### config.mk
export PLATFORM = ihp-sg13g2
export DESIGN_NAME = fp_norm_seq
export DESIGN_NICKNAME = d
export VERILOG_FILES = /design/src/rtl/fp_norm_seq.sv
export SDC_FILE = /design/constraint.sdc
export NUM_CORES = 1
export LEC_CHECK = 0
export BUFFER_PORTS_ARGS = -buffer_cell sg13g2_buf_4
export CORE_UTILIZATION = 62
export CTS_BUF_LIST = sg13g2_buf_16
export DETAILED_ROUTE_END_ITERATION = 6
export PLACE_DENSITY = 0.83
export SLEW_MARGIN = 20
export SYNTH_ARGS = -nofsm -noshare
export SYNTH_HDL_FRONTEND = slang
export SYNTH_SLANG_ARGS = --single-unit
### constraint.sdc
create_clock -name clk -period 4.5 [get_ports clk]
set_input_delay 0.9 -clock clk [delete_from_list [all_inputs] [get_ports clk]]
set_output_delay 0.9 -clock clk [all_outputs]
set_load 0.05 [all_outputs]
### src/rtl/fp_norm_seq.sv
// Multi-cycle significand normalizer: carry/zero screening, then a left shift of at most
// SHIFT_STEP bits per cycle with an exponent decrement clamped so the exponent never drops below 1.
`timescale 1ns/1ps
module fp_norm_seq #(
    parameter int unsigned SHIFT_STEP = 8
) (
    input  logic        clk,
    input  logic        rst_n,
    input  logic        in_valid,
    output logic        in_ready,
    input  logic        in_sign,
    input  logic [7:0]  in_exp,
    input  logic        in_carry,
    input  logic [23:0] in_mant,
    output logic        out_valid,
    input  logic        out_ready,
    output logic        out_sign,
    output logic [7:0]  out_exp,
    output logic [23:0] out_mant,
    output logic        out_zero,
    output logic        out_ovf,
    output logic        out_denorm,
    output logic        busy
);
    localparam logic [1:0] S_IDLE  = 2'd0;
    localparam logic [1:0] S_CHECK = 2'd1;
    localparam logic [1:0] S_SHIFT = 2'd2;
    localparam logic [1:0] S_DONE  = 2'd3;
    localparam logic [4:0] STEP    = 5'(SHIFT_STEP);

    logic [1:0]  state_q, state_d;
    logic        sign_q, sign_d;
    logic [7:0]  exp_q, exp_d;
    logic        carry_q, carry_d;
    logic [23:0] mant_q, mant_d;
    logic [4:0]  rem_q, rem_d;
    logic        zero_q, zero_d;
    logic        ovf_q, ovf_d;
    logic        den_q, den_d;

    logic [8:0]  exp_inc;
    logic [7:0]  exp_lim;
    logic [4:0]  lz;
    logic [4:0]  rem_chk;
    logic [4:0]  step;
    logic [23:0] shifted;

    function automatic logic [4:0] lzc24(input logic [23:0] m);
        lzc24 = 5'd0;
        for (int unsigned i = 0; i < 24; i++) begin
            if (m[i]) lzc24 = 5'(23 - i);
        end
    endfunction

    // Shift budget is the smaller of the leading-zero count and what keeps the exponent at >= 1.
    always_comb begin
        exp_inc = {1'b0, exp_q} + 9'd1;
        exp_lim = (exp_q == 8'd0) ? 8'd0 : exp_q - 8'd1;
        lz      = lzc24(mant_q);
        rem_chk = ({3'b000, lz} < exp_lim) ? lz : exp_lim[4:0];
        step    = (rem_q > STEP) ? STEP : rem_q;
        shifted = mant_q << step;
    end

    always_comb begin
        state_d = state_q;
        sign_d  = sign_q;
        exp_d   = exp_q;
        carry_d = carry_q;
        mant_d  = mant_q;
        rem_d   = rem_q;
        zero_d  = zero_q;
        ovf_d   = ovf_q;
        den_d   = den_q;
        case (state_q)
            S_IDLE: begin
                if (in_valid) begin
                    sign_d  = in_sign;
                    exp_d   = in_exp;
                    carry_d = in_carry;
                    mant_d  = in_mant;
                    state_d = S_CHECK;
                end
            end
            S_CHECK: begin
                zero_d = 1'b0;
                ovf_d  = 1'b0;
                den_d  = 1'b0;
                rem_d  = 5'd0;
                if (carry_q) begin
                    state_d = S_DONE;
                    if (exp_inc >= 9'd255) begin
                        exp_d  = 8'hFF;
                        mant_d = '0;
                        ovf_d  = 1'b1;
                    end else begin
                        exp_d  = exp_inc[7:0];
                        mant_d = {1'b1, mant_q[23:1]};
                    end
                end else if (mant_q == 24'd0) begin
                    exp_d   = 8'd0;
                    zero_d  = 1'b1;
                    state_d = S_DONE;
                end else if (rem_chk == 5'd0) begin
                    state_d = S_DONE;
                    if (!mant_q[23]) begin
                        exp_d = 8'd0;
                        den_d = 1'b1;
                    end
                end else begin
                    rem_d   = rem_chk;
                    state_d = S_SHIFT;
                end
            end
            S_SHIFT: begin
                mant_d = shifted;
                exp_d  = exp_q - {3'b000, step};
                rem_d  = rem_q - step;
                if (rem_q == step) begin
                    state_d = S_DONE;
                    if (!shifted[23]) begin
                        exp_d = 8'd0;
                        den_d = 1'b1;
                    end
                end
            end
            default: begin
                if (out_ready) state_d = S_IDLE;
            end
        endcase
    end

    always_ff @(posedge clk) begin
        if (!rst_n) begin
            state_q <= S_IDLE;
            sign_q  <= 1'b0;
            exp_q   <= '0;
            carry_q <= 1'b0;
            mant_q  <= '0;
            rem_q   <= '0;
            zero_q  <= 1'b0;
            ovf_q   <= 1'b0;
            den_q   <= 1'b0;
        end else begin
            state_q <= state_d;
            sign_q  <= sign_d;
            exp_q   <= exp_d;
            carry_q <= carry_d;
            mant_q  <= mant_d;
            rem_q   <= rem_d;
            zero_q  <= zero_d;
            ovf_q   <= ovf_d;
            den_q   <= den_d;
        end
    end

    assign in_ready   = (state_q == S_IDLE);
    assign out_valid  = (state_q == S_DONE);
    assign busy       = (state_q != S_IDLE);
    assign out_sign   = sign_q;
    assign out_exp    = exp_q;
    assign out_mant   = mant_q;
    assign out_zero   = zero_q;
    assign out_ovf    = ovf_q;
    assign out_denorm = den_q;
endmodule
==> results.yml, run 1 <==
synth:
  synth_top_area_share_pct: 24.8
  synth_area_leaders: "dfrbpq_1 (25%), mux2_1 (9.8%), o21ai_1 (7.8%)"
  yosys.area.top_type: "dfrbpq_1"
  ys_types: 39
  syn_area_per_cell_um2: 13.6
  synth_compound_area_share_pct: 25.0
  synth_comb_area_leader: "compound AO/OA/AOI/OAI gates"
  yosys-mux-area-fraction_pct: 10.2
  synthCells: 639
  netlist_area_um2: 8710
  synth-seq-cells: 44
  yosys.area_share.simple_pct: 24.9
  ys_warn_count: 1
  synthXorXnorAreaFrac_pct: 1.83
  synth_seq_area_share_pct: 24.8
critical_path:
  cp-start-kind: "flop"
  critical_path_required_ns: 4.55
  path_max_fanout: 8
  critical_path.max_stage_delay_ns: 0.32
  slowest_stage: "or4_1"
  worstSetupPathType: "flop to flop"
  end_kind: "flop"
  worstPathArrival_ns: 2.41
  critical_path.cell_chain: "buf_1 > or4_1 > nor2_1 > a21oi_1 > a22oi_1 > nand2_2 > a21o_2 > a221oi_1 > or4_1 > buf_1 > a221oi_1 > a21o_1"
clocking:
  post_cts_resize_count: 0
  clkTransAtPathRegs_ns: 0.02
  htreeDepth: 3
  cts_max_path_buffers: 2
  clk_latency_ns: 0.16
  postCtsSetupRepairBufs: 0
  postCtsHoldBufs: 0
  cts-root-buf: "buf_16"
  cts_tree: "built"
  cts_buffers: 9
  clkSinkCount: 44
global_route:
  grt_pass1_wl_um: 34000
  grt.total_usage_pct: 12.4
  grt_pass1_vias: 5094
  grt_max_degree: 9
  grt-ovfl-total: 0
  antenna_found_initial: 0
finish:
  nets: 801
  synthToLayoutAreaGrowth_pct: 14.8
  drive_above_1_share_pct: 14.0
  layout.cells.non_filler: 765
  diodes: 0
routing:
  wl_per_cell_um: 28.1
  drt_iter0_markers: 573
  drcViolationCount: 0
  final_antenna_net_count: 0
  wl_um: 21500
  dr.pass1.iters: 5
  vias_per_cell: 6.96
  vias: 5325
timing:
  holdWs_ns: 0.298
  period_minus_slack_ns: 2.36
  rsz0062_at_grt: "no"
  slew_violations: 0
  fin_skew_ns: 0.00364
  setup_violations: 0
  final_hold_viol_count: 0
  drv_fanout: 0
  tightestPinTransition_ns: 0.378
  tns_ns: 0
  min_period_over_period_pct: 52.5
  clock.fmax_mhz: 424
  slew_headroom_pct: 84.9
worst_hold_path:
  hold_path.class: "flop to flop"
floorplanning:
  boundaryPins: 77
  dieWidth_um: 154
  taps: 0
  dieArea_um2: 23600
  num_rows: 30
  die_y_um: 154
  start_util_pct: 65.0
  core_area_um2: 13400
run:
  drv_cap: 0
place:
  dp.cells: 752
  gp_congestion: 0.568
  hpwl_um: 17100
  portBuffers: 76
outcome:
  outcome: "finished clean"
-- critical path: cells and delay by family, from the launching register on --
kind,cells,cell delay [ns]
AO/OA/AOI/OAI,6,0.88
buffers and inverters,2,0.37
flip-flops,1,0.25
AND/OR/NAND/NOR,4,0.75
-- cell usage in the layout (no fill, tap or decap), types with 8 or more instances in the layout --
master	count
o21ai_1	75
inv_1	18
a21o_1	11
a22oi_1	18
nor3_1	16
xnor2_1	8
or2_1	13
nor4_2	11
a221oi_1	39
nand2b_1	19
buf_4	76
nand2_1	64
and2_1	20
mux2_1	47
buf_16	9
buf_1	69
dfrbpq_1	44
tiehi	44
nor2b_1	11
nor2_1	51
a21oi_1	61
-- kinds of logic (layout without fill, tap and decap cells) --
| logic type | count (synthesis) | after routing |
|---|---|---|
| and+or+nand+nor | 237 | 237 |
| buffers and inverters | 91 | 174 |
| muxes | 48 | 48 |
| DFF | 44 | 44 |
| xor gates and xnor gates | 11 | 11 |
| AOI/OAI and AO/OA | 207 | 207 |
| other | 1 | 44 |
-- final cells by class --
type	instances	area, µm²
Clock buffer	9	408
Clock inverter	4	21.8
Fill cell	621	3390
Inverter	16	90.7
Multi-Input combinational cell	503	5400
Sequential cell	44	2160
Tie cell	44	319
Timing Repair Buffer	145	1600
-- cell usage after synthesis (all sizes together) --
master and n:
o21ai 75, buf 74, nand2 66, a21oi 63
nor2 53, mux2 47, dfrbpq 44, a221oi 39
and2 20, nand2b 19, a22oi 18, nor3 18
inv 16, nor4 13, or2 13, a21o 12
nor2b 11, xnor2 8, nand3 7, or4 6
nand4 4, nand3b 3, xor2 3, and3 2
or3 2, dlygate4sd2 1, mux4 1, tiehi 1
-- layer usage --
metal / wire, µm / global-route usage [%] / share of wire (%) / up-vias
Metal5: 45 / 0 / 0.21 / -
Metal4: 2510 / 1.55 / 12 / 6
Metal3: 8730 / 17.2 / 41 / 414
Metal2: 10200 / 32.8 / 47 / 2385
Metal1: - / - / - / 2520
-- state kept, by name, summed over array words and instances, names as in the netlist --
register / flops
out_mant: 24
out_exp: 8
rem_q: 5
state_q: 2
carry_q: 1
out_denorm: 1
out_ovf: 1
out_sign: 1
out_zero: 1
-- metrics by stage --
stage               setup WS, ns  area, µm²  util, %
floorplan                   2.49       9020        -
global placement            2.28       9570     71.5
detailed placement          2.17       9570     71.5
CTS                         2.17      10000     74.7
global route                1.89      10000     74.7
finish                      2.14      10000     74.7
-- path summary, 6_finish.rpt --
| path | startpoint | to | slack, ns | cells after the start |
|---|---|---|---|---|
| worst max-delay path | out_exp[1] | out_exp[6] | 2.14 | 12 |
| worst min-delay path | out_sign | out_sign | 0.30 | 2 |
| worst max register to register | out_exp[1] | out_exp[6] | 2.14 | 12 |
| worst min register to register | out_sign | out_sign | 0.30 | 2 |
Power of run 1 is left out: the tool's default activity adds up to more than one toggle a clock period on the data nets, which glitch-free logic cannot reach.
==> run 2: changes to the inputs <==
--- a/config.mk
+++ b/config.mk
@@ -6,10 +6,10 @@
 export NUM_CORES = 1
 export LEC_CHECK = 0
 export BUFFER_PORTS_ARGS = -buffer_cell sg13g2_buf_4
-export CORE_UTILIZATION = 62
+export CORE_UTILIZATION = 54
 export CTS_BUF_LIST = sg13g2_buf_16
 export DETAILED_ROUTE_END_ITERATION = 6
-export PLACE_DENSITY = 0.83
+export PLACE_DENSITY = 0.77
 export SLEW_MARGIN = 20
 export SYNTH_ARGS = -nofsm -noshare
 export SYNTH_HDL_FRONTEND = slang
==> constraint.sdc (replaced) <==
create_clock -name clk -period 2.1 [get_ports clk]
set_input_delay 0.42 -clock clk [delete_from_list [all_inputs] [get_ports clk]]
set_output_delay 0.42 -clock clk [all_outputs]
set_load 0.05 [all_outputs]
==> run 2 against run 1 <==
Compared with the run above:
- first-iteration DRC count fell by 0.70%
- global-route usage fell by 1.1 points
- utilization decreased by 9.2 points
- worst hold slack improved by 0.0058 ns
- critical path depth unchanged
- clock skew about the same
- worst setup slack got worse by 2.1 ns
- critical endpoint is now out_exp[4]
- largest cell class unchanged
- highest routed layer unchanged
==> results.yml, run 2 (synthesis gave the netlist of run 1 again) <==
outcome:
  outcome: "finished clean"
global_route:
  antenna_found_initial: 0
  grt_pass1_vias: 5096
  grt_pass1_wl_um: 34500
  grt-ovfl-total: 0
  grt_max_degree: 9
  grt.total_usage_pct: 11.3
timing:
  period_minus_slack_ns: 2.03
  fin_skew_ns: 0.00348
  slew_violations: 0
  slew_headroom_pct: 75.5
  rsz0062_at_grt: "yes"
  tightestPinTransition_ns: 0.614
  clock.fmax_mhz: 492
  setup_violations: 0
  min_period_over_period_pct: 96.8
  drv_fanout: 0
  final_hold_viol_count: 0
  tns_ns: 0
clocking:
  clkTransAtPathRegs_ns: 0.03
  clkSinkCount: 44
  postCtsHoldBufs: 0
  htreeDepth: 3
  cts_buffers: 9
  cts_tree: "built"
  cts_max_path_buffers: 2
  cts-root-buf: "buf_16"
  clk_latency_ns: 0.16
finish:
  seq_area_um2: 2160
  layout_common_cells: "buf_1 (98), buf_4 (78), o21ai_1 (75)"
  multiInputGateArea_um2: 5420
  post-route-util_pct: 65.5
  diodes: 0
  num-fill-cells: 864
  drive_above_1_share_pct: 15.3
  mostFrequentLayoutCell: "buf_1"
  largest_register_ffs: 24
  nets: 840
  synthToLayoutAreaGrowth_pct: 18.8
critical_path:
  cp-start-kind: "flop"
  r2r_end: "out_exp[4]"
  end_kind: "flop"
  rr_startpoint: "out_exp[4]"
  endpoint: "out_exp[4]"
  reg2reg_setup_slack_ns: 0.07
  path_max_fanout: 6
  reg2reg_depth: 12
  critical_path_required_ns: 2.13
  worstSetupStartpoint: "out_exp[4]"
  worstPathArrival_ns: 2.06
  worstSetupPathType: "flop to flop"
routing:
  wl_um: 22300
  drt_iter0_markers: 569
  final_antenna_net_count: 0
  drcViolationCount: 0
  dr.pass1.iters: 5
  vias: 5506
  vias_per_cell: 6.85
  wl_per_cell_um: 27.7
worst_hold_path:
  hold_path.class: "flop to flop"
floorplanning:
  die_y_um: 162
  num_rows: 33
  taps: 0
  dieWidth_um: 162
  boundaryPins: 77
  start_util_pct: 55.1
  dieArea_um2: 26200
  core_area_um2: 15800
run:
  drv_cap: 0
place:
  gp_congestion: 0.548
  hpwl_um: 17800
  portBuffers: 76
[run 2: cell types whose count changed in the layout (fill, tap and decap cells not counted)]
cell	previous run	this run
dfrbpq_2	0	2
buf_8	0	1
buf_2	0	7
dfrbpq_1	44	42
buf_4	76	78
nand2_2	2	4
a21oi_2	2	4
a21oi_1	61	59
buf_1	69	98
nand2_1	64	62
[run 2: repair_timing]
action | in CTS | in global routing
setup endpoints to repair | 1 | 13
gates resized for setup | 0 | 7
pin swaps | 1 | 9
hold endpoints to repair | 0 | 0
setup buffers | 1 | 13
[run 2: how the worst min path moves through the flow]
| stage | from | endpoint | slack (ns) | cells past startpoint |
|---|---|---|---|---|
| finish | out_sign | out_sign | 0.30 | 2 |
| global route | out_sign | out_sign | 0.32 | 2 |
| CTS | out_sign | out_sign | 0.30 | 2 |
| detailed placement | out_sign | out_sign | 0.30 | 2 |
| global placement | out_sign | out_sign | 0.29 | 2 |
| floorplan | rem_q[0] | rem_q[0] | 0.30 | 2 |
[run 2: final cells by class]
type	count	share of cell area, %
timing repair buffer	184	18.7
inverter	16	0.877
tie	44	3.09
sequential	44	20.9
clock inverter	4	0.210
multi-input combinational	503	52.4
clock buffer	9	3.94
[run 2: layer usage]
| metal | wire (µm) | global-route usage, % | share of wire (%) |
|---|---|---|---|
| Metal2 | 11100 | 29.8 | 50 |
| Metal3 | 9440 | 16.7 | 42 |
| Metal4 | 1740 | 0.207 | 7.8 |
| Metal5 | 25 | 0 | 0.11 |
[run 2: per-stage QoR]
step | instance area (µm²) | hold slack [ns] | setup slack (ns) | cells
finish | 10300 | 0.303 | 0.0667 | 804
global route | 10300 | 0.319 | -0.0794 | 804
CTS | 10200 | 0.303 | 0.0164 | 791
detailed placement | 9770 | 0.296 | 0.0278 | 777
global placement | 9770 | 0.291 | 0.106 | 777
floorplan | 9020 | 0.299 | 0.0935 | 682
[run 2: worst max-delay path, stage by stage, from the launching register on]
cell      delay [ns]
dfrbpq_1        0.22
or4_1           0.28
o21ai_1         0.21
nor3_1          0.07
o21ai_1         0.05
nand3_1         0.12
buf_4           0.12
a21o_1          0.11
a221oi_1        0.23
or4_1           0.18
buf_1           0.10
a22oi_1         0.08
o21ai_1         0.11
Power of run 2 is left out for the same reason.
